$ cat src/rtl/display_bcd_converter_if.sv
// -----------------------------------------------------------------------------
// display_bcd_converter_if
//
// Bundles the request handshake and the result bus of display_bcd_converter.
//
// Handshake (valid/ready): a value on i_data is transferred on the rising
// i_clk edge where i_valid and o_ready are both high. The source may change
// i_data or drop i_valid freely at any time. The converter samples i_data
// only on that transfer edge. The source never has to wait for o_ready before
// it raises i_valid.
//
// Signals:
//   i_data     [7:0]  binary value to convert            (master -> slave)
//   i_valid           i_data valid                       (master -> slave)
//   o_ready           converter idle, can accept         (slave -> master)
//   o_bcd      [11:0] {hundreds, tens, ones} BCD         (slave -> master)
//   o_display  [7:0]  {tens, ones} or overflow word      (slave -> master)
//   o_overflow        last result > 99                   (slave -> master)
//   o_negative        sign of last input (signed build)  (slave -> master)
//   o_done            one-cycle pulse on result update   (slave -> master)
//   o_busy            conversion in progress             (slave -> master)
//   dbg_state  [1:0]  FSM state, for observation only    (slave -> master)
// -----------------------------------------------------------------------------
interface display_bcd_converter_if;
  logic [7:0]  i_data;
  logic        i_valid;
  logic        o_ready;
  logic [11:0] o_bcd;
  logic [7:0]  o_display;
  logic        o_overflow;
  logic        o_negative;
  logic        o_done;
  logic        o_busy;
  logic [1:0]  dbg_state;

  modport master (
    output i_data,
    output i_valid,
    input  o_ready,
    input  o_bcd,
    input  o_display,
    input  o_overflow,
    input  o_negative,
    input  o_done,
    input  o_busy,
    input  dbg_state
  );

  modport slave (
    input  i_data,
    input  i_valid,
    output o_ready,
    output o_bcd,
    output o_display,
    output o_overflow,
    output o_negative,
    output o_done,
    output o_busy,
    output dbg_state
  );
endinterface

$ cat src/rtl/display_bcd_converter.sv
// -----------------------------------------------------------------------------
// display_bcd_converter
//
// Sequential 8-bit binary to 3-digit BCD converter (double-dabble) that feeds
// the two-digit seven-segment display driver, so values are shown in decimal.
//
// Ports:
//   i_clk     system clock (same domain as the display driver)
//   i_resetn  synchronous, active-low reset
//   bus       display_bcd_converter_if.slave: valid/ready request plus the
//             registered result (o_bcd, o_display, o_overflow, o_negative),
//             the o_done pulse, o_ready/o_busy and the FSM state (dbg_state)
//
// Parameters:
//   OVF_SATURATE  1: on a result > 99 o_display shows OVF_VALUE
//                 0: on a result > 99 o_display shows the low two digits
//   OVF_VALUE     display word used on overflow when OVF_SATURATE = 1
//
// Build option:
//   DISPLAY_SIGNED_EN  when defined, i_data is two's complement; the
//                      magnitude is converted and the sign is reported on
//                      o_negative. When undefined, i_data is unsigned and
//                      o_negative is tied low. Timing is the same either way.
//
// Timing: accept edge = edge 0, eight shift edges (1..8), results and o_done
// update at edge 9. The FSM is back in IDLE while o_done is high, so the next
// value can be accepted on the edge that follows the result edge.
// -----------------------------------------------------------------------------
module display_bcd_converter #(
  parameter bit         OVF_SATURATE = 1'b1,
  parameter logic [7:0] OVF_VALUE    = 8'h99
) (
  input  logic                    i_clk,
  input  logic                    i_resetn,
  display_bcd_converter_if.slave  bus
);

  localparam logic [1:0] ST_IDLE  = 2'd0;
  localparam logic [1:0] ST_SHIFT = 2'd1;
  localparam logic [1:0] ST_DONE  = 2'd2;

  logic [1:0]  state;
  logic [19:0] sr;         // {hundreds, tens, ones, binary operand}
  logic [2:0]  step_cnt;
  logic [19:0] sr_adj;     // sr after the add-3 correction
  logic [19:0] sr_shift;   // corrected value shifted left by one
  logic [7:0]  operand;
  logic        accept;
  logic        res_ovf;

  logic [11:0] bcd_q;
  logic [7:0]  display_q;
  logic        overflow_q;
  logic        done_q;

  assign accept = bus.i_valid && (state == ST_IDLE);

  // Operand selection: magnitude in the signed build, raw value otherwise.
  // In the signed build 8'h80 negates to itself, which read unsigned is 128.
`ifdef DISPLAY_SIGNED_EN
  logic sign_q;
  logic negative_q;

  assign operand = bus.i_data[7] ? (8'd0 - bus.i_data) : bus.i_data;
`else
  assign operand = bus.i_data;
`endif

  // Add 3 to every BCD nibble that is 5 or more, then shift. A nibble is at
  // most 9 before correction, so the sum never exceeds 12 and never wraps.
  always_comb begin
    sr_adj = sr;
    for (int i = 0; i < 3; i++) begin
      if (sr[8 + 4*i +: 4] >= 4'd5) begin
        sr_adj[8 + 4*i +: 4] = sr[8 + 4*i +: 4] + 4'd3;
      end
    end
    sr_shift = sr_adj << 1;
  end

  // Result > 99 exactly when the hundreds digit is non-zero.
  assign res_ovf = (sr[19:16] != 4'd0);

  always_ff @(posedge i_clk) begin
    if (!i_resetn) begin
      state      <= ST_IDLE;
      sr         <= '0;
      step_cnt   <= '0;
      bcd_q      <= '0;
      display_q  <= '0;
      overflow_q <= 1'b0;
      done_q     <= 1'b0;
    end else begin
      done_q <= 1'b0;
      case (state)
        ST_IDLE: begin
          if (accept) begin
            sr       <= {12'd0, operand};
            step_cnt <= '0;
            state    <= ST_SHIFT;
          end
        end
        ST_SHIFT: begin
          sr       <= sr_shift;
          step_cnt <= step_cnt + 3'd1;
          if (step_cnt == 3'd7) begin
            state <= ST_DONE;
          end
        end
        ST_DONE: begin
          bcd_q      <= sr[19:8];
          overflow_q <= res_ovf;
          display_q  <= (res_ovf && OVF_SATURATE) ? OVF_VALUE : sr[15:8];
          done_q     <= 1'b1;
          state      <= ST_IDLE;
        end
        default: begin
          state <= ST_IDLE;
        end
      endcase
    end
  end

`ifdef DISPLAY_SIGNED_EN
  // Sign is captured with the operand and published with the result.
  always_ff @(posedge i_clk) begin
    if (!i_resetn) begin
      sign_q     <= 1'b0;
      negative_q <= 1'b0;
    end else begin
      if (accept) begin
        sign_q <= bus.i_data[7];
      end
      if (state == ST_DONE) begin
        negative_q <= sign_q;
      end
    end
  end

  assign bus.o_negative = negative_q;
`else
  assign bus.o_negative = 1'b0;
`endif

  assign bus.o_ready    = (state == ST_IDLE);
  assign bus.o_busy     = (state != ST_IDLE);
  assign bus.o_bcd      = bcd_q;
  assign bus.o_display  = display_q;
  assign bus.o_overflow = overflow_q;
  assign bus.o_done     = done_q;
  assign bus.dbg_state  = state;

endmodule

$ cat src/flat_wrapper.sv
// flat-port wrapper written by rule: the top's interface ports become plain ports
module display_bcd_converter_flat 
#(
  parameter bit         OVF_SATURATE = 1'b1,
  parameter logic [7:0] OVF_VALUE    = 8'h99
)
  (i_clk, i_resetn, bus_i_data, bus_i_valid, bus_o_ready, bus_o_bcd, bus_o_display, bus_o_overflow, bus_o_negative, bus_o_done, bus_o_busy, bus_dbg_state);
  display_bcd_converter_if bus_i ();
  input  logic i_clk;
  input  logic i_resetn;
  input wire logic [$bits(bus_i.i_data)-1:0] bus_i_data;
  input wire logic [$bits(bus_i.i_valid)-1:0] bus_i_valid;
  output wire logic [$bits(bus_i.o_ready)-1:0] bus_o_ready;
  output wire logic [$bits(bus_i.o_bcd)-1:0] bus_o_bcd;
  output wire logic [$bits(bus_i.o_display)-1:0] bus_o_display;
  output wire logic [$bits(bus_i.o_overflow)-1:0] bus_o_overflow;
  output wire logic [$bits(bus_i.o_negative)-1:0] bus_o_negative;
  output wire logic [$bits(bus_i.o_done)-1:0] bus_o_done;
  output wire logic [$bits(bus_i.o_busy)-1:0] bus_o_busy;
  output wire logic [$bits(bus_i.dbg_state)-1:0] bus_dbg_state;
  assign bus_i.i_data = bus_i_data;
  assign bus_i.i_valid = bus_i_valid;
  assign bus_o_ready = bus_i.o_ready;
  assign bus_o_bcd = bus_i.o_bcd;
  assign bus_o_display = bus_i.o_display;
  assign bus_o_overflow = bus_i.o_overflow;
  assign bus_o_negative = bus_i.o_negative;
  assign bus_o_done = bus_i.o_done;
  assign bus_o_busy = bus_i.o_busy;
  assign bus_dbg_state = bus_i.dbg_state;
  display_bcd_converter #(.OVF_SATURATE(OVF_SATURATE), .OVF_VALUE(OVF_VALUE)) u_core (.i_clk(i_clk), .i_resetn(i_resetn), .bus(bus_i));
endmodule
$ cat config.mk
export PLATFORM = asap7
export DESIGN_NAME = display_bcd_converter_flat
export DESIGN_NICKNAME = d
export VERILOG_FILES = /design/src/rtl/display_bcd_converter_if.sv /design/src/rtl/display_bcd_converter.sv /design/src/flat_wrapper.sv
export SDC_FILE = /design/constraint.sdc
export NUM_CORES = 1
export LEC_CHECK = 0
export BUFFER_PORTS_ARGS = -buffer_cell BUFx4_ASAP7_75t_R
export CORE_ASPECT_RATIO = 0.5
export CORE_UTILIZATION = 30
export CORNER = WC
export CTS_CLUSTER_DIAMETER = 8
export DETAILED_ROUTE_END_ITERATION = 16
export PLACE_DENSITY = 0.6
export RECOVER_POWER = 100
export SYNTH_ARGS = -nofsm -noshare
export SYNTH_HDL_FRONTEND = slang
export SYNTH_SLANG_ARGS = --single-unit
$ cat constraint.sdc
# times in ps, capacitances in fF
create_clock -name i_clk -period 365 [get_ports i_clk]
set_clock_uncertainty 5 [all_clocks]
set_input_delay 91.25 -clock i_clk [delete_from_list [all_inputs] [get_ports i_clk]]
set_output_delay 91.25 -clock i_clk [all_outputs]
set_load 5 [all_outputs]
$ cat asap7_excerpts/config.mk
# From asap7/config.mk (excerpt)
# A value set with ?= is a default, which the design's own settings replace.
export DONT_USE_CELLS          = *x1p*_ASAP7* *xp*_ASAP7*
export DONT_USE_CELLS          += SDF* ICG*
export PLACE_DENSITY ?= 0.60
export MIN_ROUTING_LAYER       ?= M2
export MIN_CLK_ROUTING_LAYER   ?= M4
export MAX_ROUTING_LAYER       ?= M7
$ cat asap7_excerpts/tech.lef
# From asap7/lef/asap7_tech_1x_201209.lef (excerpt)
LAYER M2
  TYPE ROUTING ;
  DIRECTION HORIZONTAL ;
  WIDTH 0.018 ;
  PITCH 0.045 0.036 ;
END M2
LAYER M3
  TYPE ROUTING ;
  DIRECTION VERTICAL ;
  PITCH 0.036 ;
  WIDTH 0.018 ;
END M3
LAYER M4
  TYPE ROUTING ;
  DIRECTION HORIZONTAL ;
  PITCH 0.048 ;
  WIDTH 0.024 ;
END M4
LAYER M5
  TYPE ROUTING ;
  DIRECTION VERTICAL ;
  PITCH 0.048 ;
  WIDTH 0.024 ;
END M5
LAYER M6
  TYPE ROUTING ;
  DIRECTION HORIZONTAL ;
  PITCH 0.064 ;
  WIDTH 0.032 ;
END M6
LAYER M7
  TYPE ROUTING ;
  DIRECTION VERTICAL ;
  PITCH 0.064 ;
  WIDTH 0.032 ;
  TYPE ROUTING ;
  DIRECTION VERTICAL ;
END M7
# From asap7/lef/asap7sc7p5t_28_R_1x_220121a.lef (excerpt)
SITE asap7sc7p5t
  CLASS CORE ;
  SIZE 0.054 BY 0.270 ;
END asap7sc7p5t
$ cat asap7_excerpts/setRC.tcl
# From asap7/setRC.tcl (excerpt)
# Resistance in kohm and capacitance in fF, per um of wire. Final timing uses extracted values instead.
set_layer_rc -layer M2 -resistance 4.62311E-02 -capacitance 1.84542E-01
set_layer_rc -layer M3 -resistance 3.63251E-02 -capacitance 1.53955E-01
set_layer_rc -layer M4 -resistance 2.03083E-02 -capacitance 1.89434E-01
set_layer_rc -layer M5 -resistance 1.93005E-02 -capacitance 1.71593E-01
set_layer_rc -layer M6 -resistance 1.18619E-02 -capacitance 1.76146E-01
set_layer_rc -layer M7 -resistance 1.25311E-02 -capacitance 1.47030E-01
set_wire_rc -signal -resistance 3.23151E-02 -capacitance 1.73323E-01
set_wire_rc -clock -resistance 5.13971E-02 -capacitance 1.44549E-01
$ cat asap7_excerpts/cells.lib
/* An excerpt, not the whole library; the values are those that the flow read. Cells: for some kinds
   of gate, the type with the most total area after synthesis of run 1. It also covers part of the
   worst setup path after synthesis of run 1. Delay tables are given for some arcs of that path.
   Further tables are examples, with their first few index points only. All files have the units and
   conditions of the first. Everything else is left out. */
/* asap7/lib/NLDM/asap7sc7p5t_AO_RVT_SS_nldm_211120.lib.gz */
library (asap7sc7p5t_AO_RVT_SS_nldm_211120) {
  delay_model : table_lookup;
  capacitive_load_unit (1,ff);
  leakage_power_unit : "1pW";
  time_unit : "1ps";
  voltage_unit : "1V";
  nom_temperature : 100;
  nom_voltage : 0.63;
  operating_conditions (PVT_0P63V_100C) {
    process : 1;
    temperature : 100;
    voltage : 0.63;
  }
  power_lut_template (power_template_7x7_x1) {
    variable_1 : input_transition_time;
    variable_2 : total_output_net_capacitance;
  }
  cell (AO21x1_ASAP7_75t_R) {
    area : 0.08748;
    leakage_power () {
      value : 1595.57;
    }
    pin (Y) {
      direction : output;
      function : "(A1 * A2) + (B)";
      max_capacitance : 46.08;
      internal_power () {
        related_pin : "B";
        when : "(!A1 * !A2)";
        rise_power (power_template_7x7_x1) {
          index_1 ("5, 10");
          index_2 ("0.72, 1.44");
          values ( \
            "0.0825674, 0.085276", \
            "0.0801757, 0.0829891" \
          );
        }
      }
    }
    pin (A1) {
      direction : input;
      capacitance : 0.514506;
      rise_capacitance : 0.514506;
      fall_capacitance : 0.50706;
    }
    pin (A2) {
      direction : input;
      capacitance : 0.528252;
      rise_capacitance : 0.528014;
      fall_capacitance : 0.528252;
    }
    pin (B) {
      direction : input;
      capacitance : 0.529141;
      rise_capacitance : 0.525341;
      fall_capacitance : 0.529141;
    }
  }
}
/* asap7/lib/NLDM/asap7sc7p5t_INVBUF_RVT_SS_nldm_220122.lib.gz */
library (asap7sc7p5t_INVBUF_RVT_SS_nldm_211120) {
  lu_table_template (delay_template_7x7_x1) {
    variable_1 : input_net_transition;
    variable_2 : total_output_net_capacitance;
  }
  cell (BUFx2_ASAP7_75t_R) {
    area : 0.0729;
    leakage_power () {
      value : 1885.9;
    }
    pin (Y) {
      direction : output;
      function : "A";
      max_capacitance : 92.16;
    }
    pin (A) {
      direction : input;
      capacitance : 0.5065;
      rise_capacitance : 0.5065;
      fall_capacitance : 0.506375;
    }
  }
  cell (BUFx3_ASAP7_75t_R) {
    area : 0.08748;
    pin (Y) {
      direction : output;
      function : "A";
      max_capacitance : 92.16;
      timing () {
        related_pin : "A";
        timing_sense : positive_unate;
        timing_type : combinational;
        cell_fall (delay_template_7x7_x1) {
          index_1 ("5, 10, 20, 40, 80, 160, 320");
          index_2 ("1.44, 2.88, 5.76, 11.52, 23.04, 46.08, 92.16");
          values ( \
            "24.8193, 28.1881, 33.8516, 43.8214, 62.7618, 100.097, 174.548", \
            "26.432, 29.8185, 35.4588, 45.4512, 64.3912, 101.754, 176.216", \
            "30.0864, 33.4763, 39.1304, 49.1311, 68.0859, 105.434, 179.877", \
            "37.0392, 40.4033, 46.0787, 56.0753, 74.8951, 112.239, 186.67", \
            "47.6339, 51.3206, 57.2445, 67.4644, 86.3942, 123.388, 197.774", \
            "61.529, 65.5229, 72.0153, 82.5057, 101.724, 138.992, 212.794", \
            "79.2514, 83.8899, 91.0093, 102.165, 121.673, 158.937, 233.361" \
          );
        }
      }
    }
    pin (A) {
      direction : input;
      capacitance : 0.587707;
      rise_capacitance : 0.587656;
      fall_capacitance : 0.587707;
    }
  }
  cell (INVx1_ASAP7_75t_R) {
    area : 0.04374;
    leakage_power () {
      value : 707.158;
    }
    pin (Y) {
      direction : output;
      function : "!A";
      max_capacitance : 46.08;
      timing () {
        related_pin : "A";
        timing_sense : negative_unate;
        timing_type : combinational;
        cell_fall (delay_template_7x7_x1) {
          index_1 ("5, 10, 20, 40, 80, 160, 320");
          index_2 ("0.72, 1.44, 2.88, 5.76, 11.52, 23.04, 46.08");
          values ( \
            "8.10077, 11.6397, 18.61, 32.5206, 60.4052, 116.053, 227.272", \
            "10.0385, 13.475, 20.5114, 34.4091, 62.2385, 117.783, 229.035", \
            "13.3213, 17.2632, 24.2587, 38.2193, 66.037, 121.527, 232.688", \
            "17.9629, 23.5335, 31.9242, 45.8725, 73.6283, 129.002, 240.03", \
            "24.2246, 32.2549, 44.0278, 61.344, 89.3587, 144.255, 254.776", \
            "32.7812, 43.8698, 60.0924, 84.6722, 119.795, 176.055, 286.655", \
            "43.8774, 59.4999, 82.2933, 116.631, 166.354, 236.966, 349.355" \
          );
        }
      }
    }
    pin (A) {
      direction : input;
      capacitance : 0.578766;
      rise_capacitance : 0.578766;
      fall_capacitance : 0.578112;
    }
  }
}
/* asap7/lib/NLDM/asap7sc7p5t_OA_RVT_SS_nldm_211120.lib.gz */
library (asap7sc7p5t_OA_RVT_SS_nldm_211120) {
  cell (OA211x2_ASAP7_75t_R) {
    area : 0.11664;
    leakage_power () {
      value : 2244.72;
    }
    pin (Y) {
      direction : output;
      function : "(A1 * B * C) + (A2 * B * C)";
      max_capacitance : 92.16;
    }
    pin (A1) {
      direction : input;
      capacitance : 0.452518;
      rise_capacitance : 0.450054;
      fall_capacitance : 0.452518;
    }
    pin (A2) {
      direction : input;
      capacitance : 0.481403;
      rise_capacitance : 0.481403;
      fall_capacitance : 0.480953;
    }
    pin (B) {
      direction : input;
      capacitance : 0.364942;
      rise_capacitance : 0.364942;
      fall_capacitance : 0.359935;
    }
    pin (C) {
      direction : input;
      capacitance : 0.375156;
      rise_capacitance : 0.375156;
      fall_capacitance : 0.368269;
    }
  }
}
/* asap7/lib/NLDM/asap7sc7p5t_SEQ_RVT_SS_nldm_220123.lib */
library (asap7sc7p5t_SEQ_RVT_SS_nldm_220123) {
  lu_table_template (delay_template_7x7) {
    variable_1 : input_net_transition;
    variable_2 : total_output_net_capacitance;
  }
  power_lut_template (passive_power_template_7x1) {
    variable_1 : input_transition_time;
  }
  cell (DFFHQNx1_ASAP7_75t_R) {
    area : 0.2916;
    leakage_power () {
      value : 3148.24;
    }
    pin (QN) {
      direction : output;
      function : "IQN";
      max_capacitance : 46.08;
      timing () {
        related_pin : "CLK";
        timing_sense : non_unate;
        timing_type : rising_edge;
        cell_fall (delay_template_7x7) {
          index_1 ("5, 10, 20, 40, 80, 160, 320");
          index_2 ("0.72, 1.44, 2.88, 5.76, 11.52, 23.04, 46.08");
          values ( \
            "68.9433, 77.2515, 90.3294, 109.369, 140.568, 197.644, 309.42", \
            "70.7562, 79.0601, 92.1511, 111.196, 142.39, 199.458, 311.233", \
            "74.375, 82.6789, 95.7604, 114.813, 145.952, 203.077, 314.854", \
            "81.2066, 89.5065, 102.591, 121.647, 152.842, 209.916, 321.694", \
            "91.8459, 100.137, 113.216, 132.27, 163.476, 220.554, 332.333", \
            "106.723, 115.02, 128.135, 147.19, 178.431, 235.508, 347.295", \
            "127.73, 135.986, 149.019, 168.13, 199.333, 256.593, 368.331" \
          );
        }
      }
    }
    pin (CLK) {
      direction : input;
      capacitance : 0.446638;
      rise_capacitance : 0.446567;
      fall_capacitance : 0.446638;
      internal_power () {
        when : "(!D * !QN)";
        fall_power (passive_power_template_7x1) {
          index_1 ("5, 10, 20");
          values ( \
            "0.451302, 0.449199, 0.445102" \
          );
        }
      }
    }
    pin (D) {
      direction : input;
      capacitance : 0.524726;
      rise_capacitance : 0.524726;
      fall_capacitance : 0.518657;
    }
    ff (IQN,IQNN) {
      clocked_on : "CLK";
      next_state : "!D";
    }
  }
}
**Cells and area after synthesis of run 1, for the excerpt's cell types**

Cells by type:

| cell | count | total area (µm²) |
|---|---|---|
| DFFHQNx1 | 47 | 13.705 |
| AO21x1 | 26 | 2.274 |
| INVx1 | 50 | 2.187 |
| BUFx2 | 28 | 2.041 |
| OA211x2 | 16 | 1.866 |
| BUFx3 | 6 | 0.525 |
| other types (18) | 105 | 11.460 |
| all cells | 278 | 34.059 |

**Slew, load and delay along the worst setup path after synthesis of run 1**

No wires, ideal clock.

- Path type: register to output
- Clock arrival at the launching flip-flop: 0.0 ps

Arcs:

| cell | arc | edge in and out | input transition (ps) | fanout | load capacitance (fF) | cell delay (ps) | arrival at the output (ps) |
|---|---|---|---|---|---|---|---|
| DFFHQNx1 | CLK->QN | rise->fall | 0.0 | 1 | 1.12 | 71.7 | 71.7 |
| BUFx6f | A->Y | fall->fall | 35.8 | 8 | 7.94 | 39.8 | 111.5 |
| BUFx3 | A->Y | fall->fall | 21.0 | 10 | 5.52 | 39.0 | 150.5 |
| BUFx2 | A->Y | fall->fall | 25.7 | 10 | 6.12 | 48.4 | 198.9 |
| NAND2x1 | A->Y | fall->rise | 37.3 | 2 | 5.58 | 58.2 | 257.1 |
| INVx1 | A->Y | rise->fall | 90.9 | 1 | 5.00 | 59.7 | 316.8 |

- Arrival time: 316.8 ps
- Required time: 268.8 ps
- Slack: -48.1 ps

==> results of run 1 <==
[what timing repair did]
item	CTS	global route
resized for setup	12	6
setup buffers	6	0
pin swaps	1	1
endpoints found under the setup margin	4	15
gates cloned	1	0
[final timing paths]
kind                         to  slack, ps
setup / recovery    bus_o_ready        -11
hold / removal     u_core.sr[8]         77
setup reg to reg  u_core.sr[16]          2
hold reg to reg    u_core.sr[8]         77
[state kept, by name, indices dropped and copies added, names as in the netlist]
signal and cells:
u_core.bus.o_bcd 12, u_core.bus.o_overflow 1, u_core.bus.o_display 8, u_core.step_cnt 3
u_core.sr 20, u_core.bus.o_done 1, u_core.bus.dbg_state 2
[power breakdown]
group	internal (mW)	switching (mW)	leakage, nW
Sequential	0.122	0.00201	121
Clock	0.0332	0.0383	15.4
Combinational	0.0125	0.0121	431
[final cells by class]
cell class | count | share of cell area
clock inverters | 1 | 0.00187
repair buffers | 60 | 0.151
flip-flops and latches | 47 | 0.351
inverters | 51 | 0.0617
clock buffers | 7 | 0.0213
multi-input cells | 138 | 0.371
well taps | 54 | 0.0404
tie cells | 1 | 0.00112
[cells by family (layout without fill, tap and decap cells)]
group                     Yosys count  in the layout  share of synthesized area
DFF                                47             47                      0.402
and+or+nand+nor                    51             51                      0.133
buffers and inverters              92            119                      0.174
AOI/OAI and AO/OA                  85             85                      0.280
other                               1              1                    0.00128
xor gates and xnor gates            2              2                    0.00942
[layout by cell type (no fill, tap or decap), types with 9 or more instances in the layout]
master,Yosys,layout
NAND2x1,14,13
AND3x1,13,13
DFFHQNx1,47,47
OA21x2,12,12
AO32x1,14,14
OA211x2,16,16
BUFx2,28,17
AO21x1,26,26
AOI211x1,9,9
BUFx4,0,37
INVx1,50,48
[metal layers]
metal / wire (um) / up-vias / part of all wire / global-route usage
M1: - / 959 / - / -
M2: 272 / 1251 / 0.42 / 0.121
M3: 297 / 125 / 0.46 / 0.0945
M4: 43 / 40 / 0.067 / 0.0137
M5: 31 / 0 / 0.048 / 0.0216
M6: 0 / 0 / 0 / 0
M7: 0 / - / 0 / 0
[worst reg2reg max path, stage delays in order, from the launching register on]
cell and delay, ps:
DFFHQNx1 98, BUFx3 46, INVx8 15, AND3x1 83
BUFx2 58, AO32x1 39
[through the flow]
stage                     utilization  cell area [um2]  setup TNS [ps]  setup slack (ps)  hold WS (ps)
final                           0.356             39.0           -17.2             -11.0          77.2
after global routing            0.356             39.0           -84.4             -20.3          80.1
after CTS                       0.356             38.9           -24.6             -14.4          78.0
after detailed placement        0.340             37.2               0             0.818          76.6
after global placement          0.340             37.2               0              2.68          77.4
after floorplan                     -             34.2               0              6.70          72.8
[synth_stat cells]
| library cell | count | share of area |
|---|---|---|
| OAI21x1 | 2 | 0.0068 |
| NOR2x1 | 5 | 0.013 |
| AO32x1 | 14 | 0.048 |
| AND2x2 | 7 | 0.018 |
| OAI22x1 | 1 | 0.0043 |
| AND3x1 | 13 | 0.033 |
| AOI211x1 | 9 | 0.046 |
| TIELOx1 | 1 | 0.0013 |
| INVx1 | 50 | 0.064 |
| BUFx3 | 6 | 0.015 |
| OA211x2 | 16 | 0.055 |
| OA21x2 | 12 | 0.036 |
| AO22x1 | 1 | 0.0039 |
| OR3x1 | 7 | 0.018 |
| BUFx2 | 28 | 0.060 |
| XNOR2x2 | 2 | 0.0094 |
| OR2x2 | 1 | 0.0026 |
| INVx8 | 1 | 0.0043 |
| AO21x1 | 26 | 0.067 |
| DFFHQNx1 | 47 | 0.40 |
| NAND2x1 | 14 | 0.036 |
| BUFx6f | 7 | 0.030 |
| AOI21x1 | 4 | 0.014 |
| AND4x1 | 4 | 0.012 |
==> flow_metrics.tcl, run 1 <==
set metrics [dict create \
    outcome "finished, violations left" \
    violations "setup timing" \
    htree_num_levels 2 \
    vias 2375 \
    path_depth 4 \
    arrival_ps 280 \
    initial_core_util 0.311 \
    pin_count 38 \
    crit_fanout 3 \
    grt_first_pass_wirelength_um 1070 \
    first_global_vias 2302 \
    clock_sinks 47 \
    holdBufCountCts 0 \
    drive_gt1_frac 0.364 \
    regArea_um2 13.7 \
    min_path_cells 1 \
    clk_latency_ps 83 \
    tritoncts "built" \
    rows 27 \
    design.core.area_um2 109 \
    dp.cells 344 \
    fin_crit_ps 376 \
    min_path_type "reg2reg" \
    viasPerCell 6.62 \
    nNetsFinal 315 \
    post_synth.cell_area_avg_um2 0.123 \
    grt-ovfl-total 0 \
    multi_input_area_um2 14.5 \
    n_antenna_cell 0 \
    die_y_um 9.53 \
    dr.first_iter.drc_count 42 \
    routed_wl_um 645 \
    ant_nets 0 \
    fin_crit_sh 1.03 \
    crit_slowest_cell "DFFHQNx1" \
    synthCells 278 \
    fin_ws_ps -11.0 \
    clk_pin_slew_worst_paths_ps 40 \
    crit_family "flip-flops" \
    fin_cells 359 \
    slew_headroom 0.606 \
    routedWlPerCell_um 1.80 \
    p_leak_nw 567 \
    clock.fmax_mhz 2660 \
    synth.distinct_cells 24 \
    critical_path_buf_inv_count 3 \
    worstMarginPinSlew_ps 126 \
    place.port_buffers 36 \
    syn-cell-area_um2 34.1 \
    drv_slew 0 \
    worstSetupEndpointType "output pin" \
    cap_violations 0 \
    rsz0062_at_grt "true" \
    syn2layout_area_growth_pct 14.5 \
    fill_cells 504 \
    cpPeakStageDelay_ps 98 \
    dieWidth_um 17.1 \
    setup_violations 2 \
    grt_start_max_net_pins 32 \
    grt_usage 0.0513 \
    rr_startpoint "u_core.bus.dbg_state[0]" \
    cp-start-kind "flop" \
    setup.worst_path.start "u_core.bus.dbg_state[0]" \
    hpwl_um 481 \
    synth-seq-cells 47 \
    worstHoldStart "u_core.sr[7]" \
    gp_congestion 0.570 \
    total_power_mw 0.220 \
    powerDensity_nw_per_um2 5650 \
    hold_violations 0 \
    critical_path_required_ps 269 \
    crit_type "reg2out" \
    drc_errors 0 \
    yosys_warnings 1 \
    crit_top_cell "BUFx6f" \
    synth-seq-area-share 0.402 \
    dieArea_um2 163 \
    reg2regPathDepth 5 \
    synth_fp_nets 289 \
    peakVddDrop_mv 1.59 \
    crit_chain "BUFx6f -> NAND2x2 -> INVx3 -> BUFx6f" \
    cts_made_buffers 5 \
    dr.pass1.iters 4 \
    cts_root_buf "BUFx4" \
    clock_path_buffers 2 \
]
No activity file was read; power rests on OpenSTA's default activity.
==> run 2, diff against run 1 <==
TNS_END_PERCENT = 5   (was not set)
clock period = 465 ps   (was 365 ps; I/O delays follow)
==> run 2 against run 1 <==
Effect of this change:
- the flow now finishes without violations
- wire length fell by 1.7%
- critical path type unchanged
- setup slack improved by 31 ps
- cell count fell by 5.3%
- power fell by 23%
- global-route usage fell by 0.26 points
- combinational power fell by 30%
- largest cell class unchanged
==> flow_metrics.tcl, run 2 (same netlist as run 1, synthesis figures left out) <==
set metrics [dict create \
    outcome "complete, no violations" \
    worstSetupEndpointType "output pin" \
    rows 27 \
    fill_cells 501 \
    place.port_buffers 36 \
    clock_path_buffers 2 \
    pin_count 38 \
    hold_violations 0 \
    peakVddDrop_mv 1.37 \
    path_depth 4 \
    routed_wl_um 634 \
    n_antenna_cell 0 \
    ant_nets 0 \
    initial_core_util 0.311 \
    clk_pin_slew_worst_paths_ps 38 \
    drv_slew 0 \
    cp-start-kind "flop" \
    crit_type "reg2out" \
    routedWlPerCell_um 1.86 \
    dr.first_iter.drc_count 20 \
    dieArea_um2 163 \
    crit_chain "BUFx2 -> NAND2x1 -> INVx1 -> BUFx4" \
    fin_crit_ps 446 \
    drc_errors 0 \
    grt_start_max_net_pins 24 \
    gp_congestion 0.545 \
    largest_reg_flops 20 \
    hpwl_um 477 \
    total_power_mw 0.169 \
    clk_latency_ps 81 \
    cts_root_buf "BUFx4" \
    critical_path_buf_inv_count 3 \
    dieWidth_um 17.1 \
    crit_family "buffers and inverters" \
    viasPerCell 6.73 \
    cpPeakStageDelay_ps 85 \
    slew_headroom 0.380 \
    crit_fanout 11 \
    rsz0062_at_grt "false" \
    drive_gt1_frac 0.308 \
    layout_commonest_cell "INVx1" \
    rrSetupSlack_ps 26 \
    tns_ps 0 \
    p_leak_nw 519 \
    holdBufCountCts 0 \
    cts_made_buffers 5 \
    dr.pass1.iters 2 \
    cts_setup_buffers 0 \
    min_path_cells 1 \
    worstMarginPinSlew_ps 198 \
    arrival_ps 324 \
    layout_common_cells "INVx1, DFFHQNx1, BUFx4" \
    grt-ovfl-total 0 \
    critical_path_required_ps 344 \
    min_path_type "reg2reg" \
    grt_usage 0.0487 \
    cap_violations 0 \
    first_global_vias 2242 \
    tritoncts "built" \
    syn2layout_area_growth_pct 8.60 \
    crit_slowest_cell "DFFHQNx1" \
    clock_sinks 47 \
    vias 2287 \
    top_register "u_core.sr" \
    fin_crit_sh 0.958 \
    clock.fmax_mhz 2240 \
    setup_violations 0 \
    grt_first_pass_wirelength_um 1020 \
    reg2regPathDepth 3 \
    nNetsFinal 297 \
    htree_num_levels 2 \
    powerDensity_nw_per_um2 4560 \
    postCtsResizedCells 0 \
    design.core.area_um2 109 \
    die_y_um 9.53 \
]
[run 2: metal layers]
layer  vias up  global-route usage  routed length, um
M2        1222               0.106                258
M4          36              0.0152                 47
M6           0                   0                  0
M5           0              0.0168                 31
M3         107              0.0983                296
M1         922                   -                  -
M7           -                   0                  0
[run 2: worst paths after layout]
path / start / to
max: u_core.bus.dbg_state[1] / bus_o_ready
min: u_core.sr[7] / u_core.sr[8]
max reg2reg: u_core.bus.dbg_state[0] / u_core.bus.o_bcd[9]
min reg2reg: u_core.sr[7] / u_core.sr[8]
[run 2: area by class of cell]
cell class,instances,area [um2],area share
flip-flops and latches,47,13.7,0.371
repair buffers,42,4.11,0.111
tie cells,1,0.0437,0.00118
clock buffers,7,0.831,0.0225
inverters,51,2.33,0.0631
well taps,54,1.57,0.0426
multi-input cells,138,14.4,0.389
[run 2: power by group]
| part | switching, mW | total (mW) | internal, mW |
|---|---|---|---|
| Sequential | 0.00183 | 0.0977 | 0.0957 |
| Clock | 0.0283 | 0.0536 | 0.0253 |
| Combinational | 0.00879 | 0.0174 | 0.00820 |
[run 2: per-stage QoR]
step	setup WS, ps	cell area (um2)	instances	hold WS [ps]	util
floorplan	26.9	34.1	278	72.8	-
detailed placement	25.1	36.2	333	76.8	0.331
global placement	36.8	36.2	333	78.2	0.331
finish	19.5	37.0	340	77.3	0.338
global route	6.58	37.0	340	80.0	0.338
CTS	17.6	37.0	340	77.3	0.338
==> run 3, diff against run 2 <==
CORE_ASPECT_RATIO = not set   (was 0.5)
==> run 3 against run 2 <==
Effect of this change:
- worst hold slack got worse by 3.4 ps
- die area down 1.6%
- wire length down 7.9%
- first-iteration DRC count grew to 2.7 times the previous value
- fmax is 0.17% lower
- sequential power is 0.4% lower
- flip-flop and latch count is the same
==> flow_metrics.tcl, run 3 (same netlist as run 1, synthesis figures left out) <==
set metrics [dict create \
    outcome "complete, no violations" \
    cts_root_buf "BUFx2" \
    fin_crit_ps 446 \
    pre_cts_ws_ps 60.6 \
    slew_headroom 0.563 \
    powerDensity_nw_per_um2 4330 \
    fin_ws_ps 18.7 \
    fin_cells 369 \
    rsz0062_at_grt "false" \
    pin_count 38 \
    grt_start_max_net_pins 26 \
    rrSetupSlack_ps 61 \
    rows 39 \
    viasPerCell 6.08 \
    fill_cells 543 \
    cap_violations 0 \
    critical_path_required_ps 344 \
    worstSetupEndpointType "output pin" \
    crit_type "reg2out" \
    dieArea_um2 160 \
    nNetsFinal 301 \
    worstMarginPinSlew_ps 140 \
    initial_core_util 0.306 \
    vias 2243 \
    min_path_cells 2 \
    crit_fanout 25 \
    place.port_buffers 36 \
    dr.first_iter.drc_count 53 \
    worstHoldStart "i_resetn" \
    layout_common_cells "INVx1, DFFHQNx1, BUFx4" \
    htree_num_levels 2 \
    drv_slew 0 \
    final_core_util 0.341 \
    clock_sinks 47 \
    hpwl_um 419 \
    routed_wl_um 584 \
    clkPwrFrac 0.300 \
    grt_first_pass_wirelength_um 975 \
    holdBufCountCts 0 \
    grt_usage 0.0457 \
    m4_usage 0.0145 \
    min_path_type "in2reg" \
    fin_crit_sh 0.960 \
    p_leak_nw 525 \
    p_int_mw 0.124 \
    rr_startpoint "u_core.bus.dbg_state[0]" \
    ant_nets 0 \
    tns_ps 0 \
    hold_violations 0 \
    drive_gt1_frac 0.320 \
    timing.rr.end "u_core.sr[5]" \
    design.core.area_um2 111 \
    multi_input_area_um2 14.4 \
    sw_frac_of_total 0.245 \
    p_sw_mw 0.0404 \
    cp-start-kind "flop" \
    clk_latency_ps 86 \
    dieWidth_um 12.7 \
    layout_commonest_cell "INVx1" \
    clk_pin_slew_worst_paths_ps 64 \
    clock.fmax_mhz 2240 \
    busiest_layer "M2" \
    dp.cells 359 \
    arrival_ps 325 \
    gp_congestion 0.536 \
    p_comb_frac 0.109 \
    clock_path_buffers 2 \
    regArea_um2 13.7 \
    largest_reg_flops 20 \
    hold_path_end "u_core.bus.o_done" \
    top_register "u_core.sr" \
    drc_errors 0 \
    die_y_um 12.7 \
    setup_violations 0 \
    seqPwrFrac 0.591 \
    reg2regPathDepth 5 \
    first_global_vias 2174 \
    grt-ovfl-total 0 \
    n_antenna_cell 0 \
    syn2layout_area_growth_pct 11.6 \
    dr.pass1.iters 4 \
    m2_usage 0.103 \
    gr-usage-m3 0.0870 \
    cts_made_buffers 5 \
    routedWlPerCell_um 1.58 \
    tritoncts "built" \
    peakVddDrop_mv 1.43 \
]
## run 3: repair_timing
item	in CTS	in global routing
setup buffers	2	0
resized for setup	1	3
endpoints found under the setup margin	2	1
## run 3: final cells by class
type	instances	area share
sequential	47	0.361
inverter	51	0.0614
multi-input combinational	138	0.379
tie	1	0.00115
clock inverter	1	0.00192
clock buffer	7	0.0180
timing repair buffer	46	0.119
tap	78	0.0598
## run 3: per-stage QoR
step                hold slack [ps]  area [um2]  total power [mW]
floorplan                      72.8        34.1             0.118
global placement               76.9        37.1             0.119
detailed placement             74.7        37.1             0.119
CTS                            71.3        38.0             0.166
global route                   68.8        38.0             0.170
finish                         73.9        38.0             0.165
## run 3: how the worst max path moves through the flow
stage,startpoint,end,slack (ps),depth (start not counted)
floorplan,u_core.bus.dbg_state[0],bus_o_ready,27,5
global placement,u_core.bus.dbg_state[0],bus_o_ready,63,4
detailed placement,u_core.bus.dbg_state[0],bus_o_ready,61,4
CTS,u_core.bus.dbg_state[0],bus_o_ready,4,4
global route,u_core.bus.dbg_state[0],bus_o_ready,4,4
finish,u_core.bus.dbg_state[0],bus_o_ready,19,4
## run 3: routing by layer
metal,vias to the layer above,routed length (um)
M1,931,-
M2,1177,240
M3,106,279
M4,29,39
M5,0,25
M6,0,0
M7,-,0
## run 3: power by group through the flow
stage / Clock (mW) / Sequential (mW) / Combinational (mW)
after floorplan: 0 / 0.101 / 0.0175
after global placement: 0 / 0.101 / 0.0174
after detailed placement: 0 / 0.101 / 0.0175
after CTS: 0.0504 / 0.0973 / 0.0180
after global routing: 0.0533 / 0.0975 / 0.0188
final: 0.0494 / 0.0973 / 0.0179
## run 3: critical path, cell delays in order, from the launching register on
cell and delay [ps]:
DFFHQNx1 98, BUFx6f 49, NAND2x1 31, INVx1 15
BUFx4 47
